$ cat config.mk
export PLATFORM = ihp-sg13g2
export DESIGN_NAME = systolic_sequencer
export DESIGN_NICKNAME = d
export VERILOG_FILES = /design/src/rtl/systolic_sequencer.sv
export SDC_FILE = /design/constraint.sdc
export NUM_CORES = 1
export LEC_CHECK = 0
export ABC_AREA = 1
export BUFFER_PORTS_ARGS = -buffer_cell sg13g2_buf_2
export CELL_PAD_IN_SITES_DETAIL_PLACEMENT = 1
export CELL_PAD_IN_SITES_GLOBAL_PLACEMENT = 1
export CORE_UTILIZATION = 32
export DETAILED_ROUTE_END_ITERATION = 7
export PLACE_DENSITY = 0.75
export SLEW_MARGIN = 25
export SYNTH_ARGS = -nofsm -noshare
export SYNTH_HDL_FRONTEND = slang
export SYNTH_HIERARCHICAL = 1
export SYNTH_SLANG_ARGS = --single-unit
$ cat constraint.sdc
create_clock -name clk -period 2.25 [get_ports clk]
set_input_delay 0.45 -clock clk [delete_from_list [all_inputs] [get_ports clk]]
set_output_delay 0.45 -clock clk [all_outputs]
set_load 0.02 [all_outputs]
$ cat src/rtl/systolic_sequencer.sv
// Job sequencer for an output-stationary SIZE x SIZE systolic MAC array:
// accumulator clear, skewed operand feed, zero flush, then row-by-row result drain.

module systolic_skew_lane #(
  parameter int W     = 32,
  parameter int DEPTH = 1
) (
  input  logic         clk,
  input  logic         rst,
  input  logic         clr,
  input  logic [W-1:0] din,
  output logic [W-1:0] dout
);
  logic [DEPTH*W-1:0] sr;

  always_ff @(posedge clk or posedge rst) begin
    if (rst)      sr <= '0;
    else if (clr) sr <= '0;
    else          sr <= (DEPTH*W)'({sr, din});
  end

  assign dout = sr[DEPTH*W-1 -: W];
endmodule

module systolic_sequencer #(
  parameter int N     = 16,
  parameter int SIZE  = 4,
  parameter int K_MAX = 64,
  parameter int KW    = $clog2(K_MAX+1),
  parameter int AW    = $clog2(K_MAX)
) (
  input  logic                     clk,
  input  logic                     rst,
  input  logic                     start,
  input  logic [KW-1:0]            k_len,
  output logic                     busy,
  output logic                     done,
  output logic                     a_rd_en,
  output logic                     b_rd_en,
  output logic [AW-1:0]            rd_addr,
  input  logic [SIZE*N-1:0]        a_rd_data,
  input  logic [SIZE*N-1:0]        b_rd_data,
  output logic                     arr_clr,
  output logic [SIZE*N-1:0]        arr_a,
  output logic [SIZE*N-1:0]        arr_b,
  input  logic [SIZE*SIZE*N-1:0]   arr_c,
  output logic                     res_valid,
  input  logic                     res_ready,
  output logic [$clog2(SIZE)-1:0]  res_row,
  output logic [SIZE*N-1:0]        res_data
);
  localparam int RW = $clog2(SIZE);
  localparam int CW = (KW > $clog2(2*SIZE)) ? KW : $clog2(2*SIZE);

  localparam logic [2:0] S_IDLE  = 3'd0;
  localparam logic [2:0] S_CLEAR = 3'd1;
  localparam logic [2:0] S_FEED  = 3'd2;
  localparam logic [2:0] S_FLUSH = 3'd3;
  localparam logic [2:0] S_DRAIN = 3'd4;
  localparam logic [2:0] S_FIN   = 3'd5;

  logic [2:0]    state;
  logic [KW-1:0] kl;
  logic [CW-1:0] cnt;
  logic [RW-1:0] row;
  logic          rd_vld;
  logic          feed;

  always_ff @(posedge clk or posedge rst) begin
    if (rst) begin
      state  <= S_IDLE;
      kl     <= '0;
      cnt    <= '0;
      row    <= '0;
      rd_vld <= 1'b0;
    end else begin
      // Buffer data returns one cycle after the read; this flag qualifies it.
      rd_vld <= (state == S_FEED);
      case (state)
        S_IDLE: if (start) begin
          kl    <= (k_len > KW'(K_MAX)) ? KW'(K_MAX) : k_len;
          state <= S_CLEAR;
        end
        S_CLEAR: begin
          cnt   <= '0;
          row   <= '0;
          state <= (kl != '0) ? S_FEED : S_DRAIN;
        end
        S_FEED: if (cnt == CW'(kl) - CW'(1)) begin
          cnt   <= '0;
          state <= S_FLUSH;
        end else cnt <= cnt + CW'(1);
        // 2*SIZE cycles lets the last operand cross the array diagonal and accumulate.
        S_FLUSH: if (cnt == CW'(2*SIZE-1)) begin
          cnt   <= '0;
          state <= S_DRAIN;
        end else cnt <= cnt + CW'(1);
        S_DRAIN: if (res_ready) begin
          if (row == RW'(SIZE-1)) begin
            row   <= '0;
            state <= S_FIN;
          end else row <= row + RW'(1);
        end
        S_FIN:   state <= S_IDLE;
        default: state <= S_IDLE;
      endcase
    end
  end

  assign feed      = (state == S_FEED);
  assign busy      = (state != S_IDLE);
  assign done      = (state == S_FIN);
  assign arr_clr   = (state == S_CLEAR);
  assign a_rd_en   = feed;
  assign b_rd_en   = feed;
  assign rd_addr   = feed ? cnt[AW-1:0] : '0;
  assign res_valid = (state == S_DRAIN);
  assign res_row   = row;

  logic [SIZE-1:0][SIZE*N-1:0] c_rows;
  assign c_rows   = arr_c;
  assign res_data = res_valid ? c_rows[row] : '0;

  // Bubbles are forced to zero so the skew chains only ever carry real data or zeros.
  logic [SIZE-1:0][N-1:0] a_in, b_in, a_sk, b_sk;
  assign a_in = rd_vld ? a_rd_data : '0;
  assign b_in = rd_vld ? b_rd_data : '0;

  assign a_sk[0] = a_in[0];
  assign b_sk[0] = b_in[0];

  generate
    for (genvar i = 1; i < SIZE; i++) begin : g_lane
      logic [2*N-1:0] lane_out;
      systolic_skew_lane #(.W(2*N), .DEPTH(i)) u_lane (
        .clk  (clk),
        .rst  (rst),
        .clr  (arr_clr),
        .din  ({b_in[i], a_in[i]}),
        .dout (lane_out)
      );
      assign a_sk[i] = lane_out[N-1:0];
      assign b_sk[i] = lane_out[2*N-1:N];
    end
  endgenerate

  assign arr_a = a_sk;
  assign arr_b = b_sk;
endmodule
Yosys cells after proc, flatten, opt, wreduce, memory -nomap -nowiden:

Index checks and enable logic that the tools add are counted.

* add/subtract/negate cells: 3
* magnitude comparators: 2
* equality and inequality tests: 13
* multiplexer cells: 23
* reduce and logical (&&, ||, !) cells: 8

Operators by type and width (number)
* $mux W64: 5
* $bmux W64 S2: 1
* $mux W96: 1
* $mux W32: 1
* $mux W7: 3
* $pmux W7 S3: 1
* $mux W3: 6
* $pmux W3 S5: 1
* $add A7 B1 Y7 const B: 1
* $eq A7 B3 Y1 const B: 1
* $eq A7 B7 Y1: 1
* $gt A7 B7 Y1 const B: 1
* $reduce_bool A7 Y1: 1
* $sub A7 B1 Y7 const B: 1
* $eq A3 B2 Y1 const B: 2
* $eq A3 B3 Y1 const B: 2
* $mux W6: 1
* $ne A2 B1 Y1 const B: 3
* $reduce_bool A3 Y1: 2
* $reduce_and A5 Y1: 1
* $mux W2: 2
* $ne A2 B2 Y1 const B: 2
* $pmux W2 S2: 1
* $reduce_and A2 Y1: 2
* 6 further kinds: 6

* register bits: 212
* input port bits: 395

Depth between registers and ports, before layout:

Gate-level depths: netlist of run 1.

* depth after elaboration: 4
* mapped depth: 14

Cells and area by module:

The synthesis of run 1 kept the hierarchy.

By module, submodules not included
* systolic_sequencer: instances 1, cells an instance 831, area an instance 7346.5 µm², sequential area each 979.8 µm²
* systolic_skew_lane at g_lane[3].u_lane: instances 1, cells an instance 332, area an instance 6628.0 µm², sequential area each 4702.9 µm²
* systolic_skew_lane at g_lane[2].u_lane: instances 1, cells an instance 232, area an instance 4721.1 µm², sequential area each 3135.3 µm²
* systolic_skew_lane at g_lane[1].u_lane: instances 1, cells an instance 101, area an instance 2269.8 µm², sequential area each 1567.6 µm²

Worst setup path before layout of run 1:

Ideal clock, no wire load.

* path kind: register to output
* start: reg row[0], in the netlist res_row[0]
* end: out res_data[40]
* data arrival time: 1.046 ns
* required time: 1.800 ns
* setup slack: 0.754 ns
* cell stages (with the launch flop): 8
* path buffers: 3
* cells stage by stage: dfrbpq_1 -> buf_1 -> buf_1 -> buf_1 -> o21ai_1 -> a21oi_1 -> a221oi_1 -> nor2_1

* word-level cells in the longest chain between the ends: 3

Ends and longest elaborated chain
* start: declaration: RTL line 65 `logic [RW-1:0] row;`
* start signal: assignment: RTL line 102 `end else row <= row + RW'(1);`
* $bmux W64 S2: RTL line 122 `assign res_data = res_valid ? c_rows[row] : '0;`
* $mux W64 (not written as such): RTL line 122
* $mux W64: RTL line 122
* end: declaration: RTL line 50 `output logic [SIZE*N-1:0] res_data`

No other way between the ends. The select of a mux whose other input is x is not followed.

Final worst setup path of run 1:

* start: reg row[0], in the netlist res_row[0]
* end: out res_data[0]

The elaborated chain is that of the path after synthesis.

==> summary.md, run 1 <==
| Metric | Value |
|---|---|
| Yosys cell types | `21` |
| Slew Viols, Final | `0` |
| Gr ovfl total | `0` |
| First-pass GRT wire length | `88100 um` |
| Gp weighted congestion | `0.611` |
| Mean Syn Cell Area | `14.0 um2` |
| Power per cell area | `523 nW/um2` |
| # DRC | `0` |
| Cells after Synth | `1496` |
| Leading area contributor after synthesis | `dfrbpq_1` |
| Tmin final | `2.07 ns` |
| Routed length per instance | `28.8 um` |
| CP Capture Type | `primary output` |
| Total CTS buffers | `32` |
| Fin nets | `2509` |
| Global Route Usage Sum | `9.08%` |
| Vias/cell | `5.15` |
| Clock Latency Late Sink | `0.31 ns` |
| Final setup violation count | `0` |
| Via count | `10900` |
| Num rows | `67` |
| Hold wc startpoint | `g_lane[3].u_lane/sr[7]` |
| Worst hold path class | `register to register` |
| Synthesized flop and latch total | `212` |
| Setup slack, reg-to-reg | `0.79 ns` |
| Crit path from | `res_row[0]` |
| Leak | `2290 nW` |
| CTS HTree Levels | `2` |
| Die area | `84700 um2` |
| Critical path class | `register to primary output` |
| Yosys warns | `6` |
| Worst setup SP type | `register` |
| Synth top area share | `49.5%` |
| Max-fanout violation count | `0` |
| Worst vdd ir | `6.90 mV` |
| Antenna violations before repair | `0` |
| Clk_skew | `0.00996 ns` |
| Fmax | `483 MHz` |
| Most common cell in the netlist | `inv_1` |
| Tightest Pin Transition | `0.292 ns` |
| RSZ-0062 raised after global routing | `yes` |
| CTS tree | `done` |
| Syn-to-layout area delta | `29.3%` |
| Pre-antenna DRT Iters | `5` |
| Syn nets | `1891` |
| Max-slew headroom | `88.3%` |
| Critical path data required time | `1.80 ns` |
| Tap Count | `0` |
| Design area | `27100 um2` |
| I/O Buffers | `600` |
| Ys flop type | `dfrbpq_1` |
| Mapped Area | `21000 um2` |
| Hpwl dp | `52700 um` |
| Iter 0 DRT Violations | `693` |
| Clk sinks | `212` |
| Die W | `291 um` |
| Area contributors post-synth | `dfrbpq_1, inv_1, nor2_2` |
| CTS clk-pin slew, worst paths | `0.03 ns` |
| Initial Utilization | `32.4%` |
| Final worst-path cycle share | `92.1%` |
| Worst reg2reg path startpoint | `state[0]` |
| WP data arrival | `1.62 ns` |
| Setup TNS | `0 ns` |
| Inserted Diodes | `0` |
| Post-synthesis sequential area ratio | `49.5%` |
| I/O pins | `601` |
| Final Hold Viols | `0` |
| Share of cells above drive strength 1 | `37.5%` |
| Clock root cell | `buf_8` |
| Drt total wl | `60900 um` |
| Max Cap Viol | `0` |
| Die H | `291 um` |
| Critical-path maximum fanout | `8` |
| Area post-placement | `25700 um2` |
| Core area | `64700 um2` |
| Largest net degree at the start of global routing | `9` |
| Post-route ant nets | `0` |
| Clk buf depth | `3` |
| Status | `finished clean` |
| Post-synth top cells | `inv_1, dfrbpq_1, nand2_1` |
| Vias in the first global route | `11400` |
final cells by class:
type                            instances  area, um2
Clock buffer                           33       1390
Fill cell                            4801      37600
Clock inverter                          1       10.9
Multi-Input combinational cell        691       6360
Timing Repair Buffer                  761       6700
Inverter                              416       2270
Sequential cell                       212      10400
registers in the layout, summed over array words and instances, names as in the netlist:
| signal | cells |
|---|---|
| cnt | 7 |
| g_lane.u_lane/dout | 32 |
| g_lane.u_lane/sr | 160 |
| res_row | 2 |
| kl | 7 |
| state | 3 |
| rd_vld | 1 |
cell families (layout without fill, tap and decap cells):
family	count (synthesis)	in the layout	synth area share, %
XOR/XNOR	10	10	0.692
AO/OA/AOI/OAI	210	210	10.8
flip-flops	212	212	49.5
buffers and inverters	593	1211	20.1
AND/OR/NAND/NOR	471	471	18.9
per-layer routing:
| metal | up-vias | global-route usage [%] | wire (um) | share of wire, % |
|---|---|---|---|---|
| Metal1 | 5727 | - | - | - |
| Metal2 | 4937 | 23.4 | 33600 | 55 |
| Metal3 | 221 | 13.7 | 25500 | 42 |
| Metal4 | 0 | 0.283 | 1820 | 3.0 |
| Metal5 | - | 0 | 0 | 0 |
metrics by stage:
stage | power (mW) | hold WS [ns] | setup slack [ns] | util (%) | instances
floorplan | 10.0 | 0.236 | 0.471 | - | 1496
global placement | 11.1 | 0.238 | 0.461 | 39.7 | 2080
detailed placement | 11.2 | 0.243 | 0.383 | 39.7 | 2080
CTS | 14.3 | 0.246 | 0.0463 | 41.9 | 2114
global route | 15.0 | 0.250 | -0.00937 | 41.9 | 2114
finish | 14.2 | 0.245 | 0.178 | 41.9 | 2114
path summary, 6_finish.rpt:
kind | depth (start not counted) | to
hold reg to reg | 2 | g_lane[3].u_lane/sr[39]
setup reg to reg | 7 | g_lane[1].u_lane/dout[29]
min in group asynchronous | 2 | g_lane[3].u_lane/sr[32]
setup / recovery | 9 | res_data[0]
hold / removal | 2 | g_lane[3].u_lane/sr[39]
max in group asynchronous | 5 | g_lane[3].u_lane/sr[28]
placed cells by master, fill, tap and decap left out, types with 4 or more instances in the layout:
master	instances
xnor2_1	10
buf_8	8
nand2_1	169
a221oi_1	64
o21ai_1	74
buf_2	617
inv_1	415
a21oi_1	69
dfrbpq_1	212
buf_16	28
nor2_1	150
nand4_1	4
buf_1	140
nor3_1	5
nor2_2	134
nand3_1	5
worst max-delay path, stage by stage, from the launching register on:
cell and delay (ns):
dfrbpq_1 0.23, buf_2 0.17, buf_8 0.11, buf_1 0.12, buf_1 0.18, o21ai_1 0.10, a21oi_1 0.10, a221oi_1 0.06
nor2_1 0.12, buf_2 0.14
timing repair:
action | in CTS | in global routing
gates resized for setup | 0 | 4
setup endpoints to repair | 0 | 13
setup buffers | 0 | 0
hold buffers | 0 | 0
where the power goes:
group	internal, mW	switching [mW]
registers	6.59	0.223
logic	1.57	2.78
clock network	1.96	1.06
Power figures use the tool's default switching activity.
==> inputs of run 2 (changes only) <==
--- a/config.mk
+++ b/config.mk
@@ -9,9 +9,9 @@
 export BUFFER_PORTS_ARGS = -buffer_cell sg13g2_buf_2
 export CELL_PAD_IN_SITES_DETAIL_PLACEMENT = 1
 export CELL_PAD_IN_SITES_GLOBAL_PLACEMENT = 1
-export CORE_UTILIZATION = 32
+export CORE_UTILIZATION = 39
 export DETAILED_ROUTE_END_ITERATION = 7
-export PLACE_DENSITY = 0.75
+export PLACE_DENSITY = 0.86
 export SLEW_MARGIN = 25
 export SYNTH_ARGS = -nofsm -noshare
 export SYNTH_HDL_FRONTEND = slang
==> constraint.sdc (replaced) <==
create_clock -name clk -period 2.6 [get_ports clk]
set_input_delay 0.52 -clock clk [delete_from_list [all_inputs] [get_ports clk]]
set_output_delay 0.52 -clock clk [all_outputs]
set_load 0.02 [all_outputs]
==> summary.md, run 2 (synthesis gave the netlist of run 1 again) <==
| Metric | Value |
|---|---|
| Slowest stage delay, CP | `0.25 ns (was 0.23 ns)` |
| Largest register FFs | `160 (unchanged)` |
| Clock Latency Late Sink | `0.30 ns (was 0.31 ns)` |
| Tmin final | `2.34 ns` |
| Routed length per instance | `30.2 um (was 28.8 um)` |
| Die W | `267 um (was 291 um)` |
| RSZ-0062 raised after global routing | `no (was yes)` |
| First-pass GRT wire length | `92300 um (was 88100 um)` |
| Die area | `71200 um2 (was 84700 um2)` |
| Fin nets | `2504 (was 2509)` |
| Post-route ant nets | `0 (unchanged)` |
| Max-fanout violation count | `0 (unchanged)` |
| Num rows | `60 (was 67)` |
| Clk sinks | `212 (unchanged)` |
| Via count | `11100 (was 10900)` |
| CTS Hold Bufs | `0 (unchanged)` |
| Final setup violation count | `0 (unchanged)` |
| Slew Viols, Final | `0 (unchanged)` |
| Final worst-path cycle share | `90.1%` |
| CP Capture Type | `primary output (unchanged)` |
| Iter 0 DRT Violations | `620 (was 693)` |
| Fmax | `427 MHz` |
| Critical path data required time | `2.08 ns (was 1.80 ns)` |
| Max-slew headroom | `83.9% (was 88.3%)` |
| CP delay by family, top | `buffers and inverters (unchanged)` |
| Die H | `267 um (was 291 um)` |
| Global Route Usage Sum | `11.3% (was 9.08%)` |
| Initial Utilization | `40.0% (was 32.4%)` |
| Largest Register | `g_lane.u_lane/sr (unchanged)` |
| Non-Filler Instances | `2109 (was 2114)` |
| CTS HTree Levels | `2 (unchanged)` |
| Share of cells above drive strength 1 | `36.7% (was 37.5%)` |
| Worst hold margin | `0.247 ns (was 0.245 ns)` |
| Leak | `1530 nW (was 2290 nW)` |
| Sequential cell area | `10400 um2 (unchanged)` |
| Critical path buffers and inverters | `5 (unchanged)` |
| Largest net degree at the start of global routing | `9 (unchanged)` |
| Clock root cell | `buf_8 (unchanged)` |
| Worst path cell trace | `buf_1, buf_1, buf_1, buf_1, o21ai_1, a21oi_1, a221oi_1, nor2_1, buf_2 (was buf_2, buf_8, buf_1, buf_1, o21ai_1, a21oi_1, a221oi_1, nor2_1, buf_2)` |
| Critical-path maximum fanout | `8 (unchanged)` |
| Hpwl dp | `54100 um (was 52700 um)` |
| Worst setup SP type | `register (unchanged)` |
| Antenna violations before repair | `0 (unchanged)` |
| Pre-antenna DRT Iters | `4 (was 5)` |
| Filler cells | `3834 (was 4801)` |
| # DRC | `0 (unchanged)` |
| Final Hold Viols | `0 (unchanged)` |
| CTS clk-pin slew, worst paths | `0.03 ns (about the same)` |
| Tightest Pin Transition | `0.403 ns (was 0.292 ns)` |
| I/O Buffers | `600 (unchanged)` |
| Post-layout util | `51.4% (was 41.9%)` |
| Post-cts resize count | `0 (unchanged)` |
| # Post-CTS Setup Buffers | `0 (unchanged)` |
| Gp weighted congestion | `0.655 (was 0.611)` |
| WP data arrival | `1.82 ns (was 1.62 ns)` |
| Vias/cell | `5.28 (was 5.15)` |
| I/O pins | `601 (unchanged)` |
| Clk_skew | `0.00648 ns (was 0.00996 ns)` |
| Core area | `52500 um2 (was 64700 um2)` |
| Setup TNS | `0 ns (unchanged)` |
| Gr ovfl total | `0 (unchanged)` |
| Area of the multi-input gates | `6360 um2 (unchanged)` |
| Vias in the first global route | `11500 (was 11400)` |
| Power per cell area | `456 nW/um2 (was 523 nW/um2)` |
| Drt total wl | `63600 um (was 60900 um)` |
| Clk buf depth | `3 (unchanged)` |
| Critical path class | `register to primary output (unchanged)` |
| Status | `finished clean (unchanged)` |
| Syn-to-layout area delta | `28.7% (was 29.3%)` |
| # placed instances | `2075 (was 2080)` |
| Commonest non-fill, non-tap cell in the layout | `buf_2 (unchanged)` |
| Tap Count | `0 (unchanged)` |
| Slowest CP cell | `dfrbpq_1 (unchanged)` |
| Most frequent cells in the layout | `buf_2, inv_1, dfrbpq_1 (unchanged)` |
| Inserted Diodes | `0 (unchanged)` |
| Total CTS buffers | `32 (unchanged)` |
| Worst vdd ir | `9.95 mV (was 6.90 mV)` |
| CTS tree | `done (unchanged)` |
| Worst hold path class | `register to register (unchanged)` |
| Max Cap Viol | `0 (unchanged)` |
| Crit-path most repeated cell | `buf_1` |
## run 2: cell count changes in the layout (fill, tap and decap cells not counted)
cell	previous run	this run
buf_1	140	154
buf_2	617	602
buf_4	1	0
buf_8	8	5
inv_1	415	416
inv_2	1	0
## run 2: report_power, final
part	switching [mW]	total, mW	internal, mW
Sequential	0.207	5.91	5.70
Clock	0.924	2.63	1.70
Combinational	2.45	3.77	1.31
## run 2: area by class of cell
type | instances | area share [%]
flip-flops and latches | 212 | 38.5
repair buffers | 756 | 24.4
clock inverters | 1 | 0.0403
inverters | 416 | 8.39
multi-input cells | 691 | 23.6
clock buffers | 33 | 5.14
## run 2: path summary, 6_finish.rpt
check                                        start                       to  slack [ns]  cells after the start
setup reg to reg                          state[0]   g_lane[3].u_lane/sr[4]        0.96                      7
hold reg to reg            g_lane[3].u_lane/sr[11]  g_lane[3].u_lane/sr[43]        0.25                      2
max in group asynchronous                      rst  g_lane[3].u_lane/sr[48]        1.35                      5
hold / removal             g_lane[3].u_lane/sr[11]  g_lane[3].u_lane/sr[43]        0.25                      2
min in group asynchronous                      rst   g_lane[3].u_lane/sr[3]        0.52                      2
setup / recovery                        res_row[0]             res_data[47]        0.26                      9
## run 2: metal layers
layer   track usage [%]  wire length [um]  vias up
Metal1                -                 -     5714
Metal2             29.4             34900     5132
Metal3             16.8             26200      279
Metal4            0.258              2470        0
Metal5                0                 0        -
## run 2: through the flow
step	power, mW	instance area [um2]	setup WS, ns
floorplan	8.67	21000	0.217
global placement	9.48	25600	0.722
detailed placement	9.69	25600	0.607
CTS	12.4	27000	0.270
global route	12.9	27000	0.0762
finish	12.3	27000	0.258
## run 2: worst min-delay path, stage by stage (launching register included)
cell and delay (ns):
dfrbpq_1 0.16, inv_1 0.03, nor2_1 0.03
==> inputs of run 3 (changes only) <==
==> constraint.sdc (replaced) <==
create_clock -name clk -period 2.7 [get_ports clk]
set_input_delay 0.54 -clock clk [delete_from_list [all_inputs] [get_ports clk]]
set_output_delay 0.54 -clock clk [all_outputs]
set_load 0.02 [all_outputs]
==> summary.md, run 3 (synthesis gave the netlist of run 1 again) <==
| Metric | Value |
|---|---|
| Tightest Pin Transition | `0.285 ns (was 0.403 ns)` |
| Critical path class | `register to primary output (unchanged)` |
| Slew Viols, Final | `0 (unchanged)` |
| Worst vdd ir | `10.1 mV (was 9.95 mV)` |
| Die area | `71200 um2 (unchanged)` |
| Design area | `26900 um2 (was 27000 um2)` |
| Num rows | `60 (unchanged)` |
| Gr ovfl total | `0 (unchanged)` |
| Clock root cell | `buf_8 (unchanged)` |
| CTS HTree Levels | `2 (unchanged)` |
| Vias/cell | `5.27 (was 5.28)` |
| Gp weighted congestion | `0.646 (was 0.655)` |
| I/O pins | `601 (unchanged)` |
| WP data arrival | `1.83 ns (was 1.82 ns)` |
| Status | `finished clean (unchanged)` |
| Post-route ant nets | `0 (unchanged)` |
| Max-slew headroom | `88.6% (was 83.9%)` |
| Non-Filler Instances | `2098 (was 2109)` |
| Syn-to-layout area delta | `28.4% (was 28.7%)` |
| Pre-antenna DRT Iters | `4 (unchanged)` |
| Tot Pwr | `11.8 mW (was 12.3 mW)` |
| Share of cells above drive strength 1 | `36.9% (was 36.7%)` |
| Post-cts resize count | `0 (unchanged)` |
| Routed length per instance | `30.1 um (was 30.2 um)` |
| Largest Register | `g_lane.u_lane/sr (unchanged)` |
| Max Cap Viol | `0 (unchanged)` |
| Drt total wl | `63200 um (was 63600 um)` |
| Area post-placement | `25500 um2 (was 25600 um2)` |
| Commonest non-fill, non-tap cell in the layout | `buf_2 (unchanged)` |
| Iter 0 DRT Violations | `671 (was 620)` |
| Tmin final | `2.37 ns` |
| Sequential cell area | `10400 um2 (unchanged)` |
| Largest register FFs | `160 (unchanged)` |
| Total CTS buffers | `32 (unchanged)` |
| Setup slack, reg-to-reg | `1.08 ns (was 0.96 ns)` |
| Max-fanout violation count | `0 (unchanged)` |
| RSZ-0062 raised after global routing | `no (unchanged)` |
| Final setup violation count | `0 (unchanged)` |
| Die H | `267 um (unchanged)` |
| Core area | `52500 um2 (unchanged)` |
| Tap Count | `0 (unchanged)` |
| CTS tree | `done (unchanged)` |
| Most frequent cells in the layout | `buf_2, inv_1, dfrbpq_1 (unchanged)` |
| Initial Utilization | `40.0% (unchanged)` |
| # Post-CTS Setup Buffers | `0 (unchanged)` |
| Inserted Diodes | `0 (unchanged)` |
| Die W | `267 um (unchanged)` |
| Vias in the first global route | `11600 (was 11500)` |
| Clk buf depth | `3 (unchanged)` |
| Worst slack at placement | `0.639 ns (was 0.607 ns)` |
| Fmax | `422 MHz` |
| Worst setup SP type | `register (unchanged)` |
| CTS clk-pin slew, worst paths | `0.03 ns (about the same)` |
| Antenna violations before repair | `0 (unchanged)` |
| Power per cell area | `439 nW/um2 (was 456 nW/um2)` |
| CP Capture Type | `primary output (unchanged)` |
| # DRC | `0 (unchanged)` |
| Fin nets | `2493 (was 2504)` |
| Final worst-path cycle share | `87.8%` |
| Leak | `1530 nW (about the same)` |
| Hpwl dp | `53300 um (was 54100 um)` |
| Final WS setup | `0.329 ns (was 0.258 ns)` |
| Worst hold path class | `register to register (unchanged)` |
| Area of the multi-input gates | `6360 um2 (unchanged)` |
| Final Hold Viols | `0 (unchanged)` |
| Global Route Usage Sum | `11.2% (was 11.3%)` |
| CTS Hold Bufs | `0 (unchanged)` |
| Clk sinks | `212 (unchanged)` |
| First-pass GRT wire length | `91700 um (was 92300 um)` |
| Critical-path maximum fanout | `8 (unchanged)` |
| Setup TNS | `0 ns (unchanged)` |
| Clock Latency Late Sink | `0.30 ns (about the same)` |
| Via count | `11100 (about the same)` |
| Critical path data required time | `2.16 ns (was 2.08 ns)` |
| Filler cells | `3848 (was 3834)` |
| Clk_skew | `0.00898 ns (was 0.00648 ns)` |
| Largest net degree at the start of global routing | `9 (unchanged)` |
| # placed instances | `2064 (was 2075)` |
| I/O Buffers | `600 (unchanged)` |
==> run 3: worst paths after layout <==
check	from	end	cells after the start
setup / recovery	res_row[0]	res_data[33]	10
max in group asynchronous	rst	g_lane[3].u_lane/sr[84]	5
hold reg to reg	g_lane[2].u_lane/sr[25]	g_lane[2].u_lane/sr[57]	2
setup reg to reg	state[0]	g_lane[1].u_lane/dout[4]	7
hold / removal	g_lane[2].u_lane/sr[25]	g_lane[2].u_lane/sr[57]	2
min in group asynchronous	rst	g_lane[2].u_lane/sr[31]	2
==> run 3: metrics by stage <==
step           hold WS, ns  utilization [%]
4_1_cts              0.246             51.3
3_3_place_gp         0.238             48.6
3_5_place_dp         0.242             48.6
2_1_floorplan        0.236                -
6_report             0.249             51.3
5_1_grt              0.258             51.3
==> run 3: critical path: stages, from the launching register on <==
cell and delay, ns:
dfrbpq_1 0.25, buf_1 0.17, buf_1 0.15, buf_1 0.16
buf_1 0.17, buf_1 0.17, o21ai_1 0.09, a21oi_1 0.08
a221oi_1 0.05, nor2_1 0.10, buf_2 0.13
==> run 3: metal layers <==
layer | vias to the layer above | routed length [um] | part of all wire [%] | global-route usage [%]
Metal3 | 247 | 26300 | 42 | 16.8
Metal5 | - | 0 | 0 | 0
Metal1 | 5704 | - | - | -
Metal2 | 5099 | 34700 | 55 | 29.1
Metal4 | 0 | 2260 | 3.6 | 0.348
==> run 3: layout make-up <==
class                   instances  share of cell area [%]
clock buffers                  33                    5.16
clock inverters                 1                  0.0405
inverters                     416                    8.41
multi-input cells             691                    23.6
repair buffers                745                    24.2
flip-flops and latches        212                    38.6
==> run 3: report_power, final <==
part	internal [mW]	switching (mW)
sequential	5.49	0.212
combinational	1.25	2.34
clock	1.64	0.890
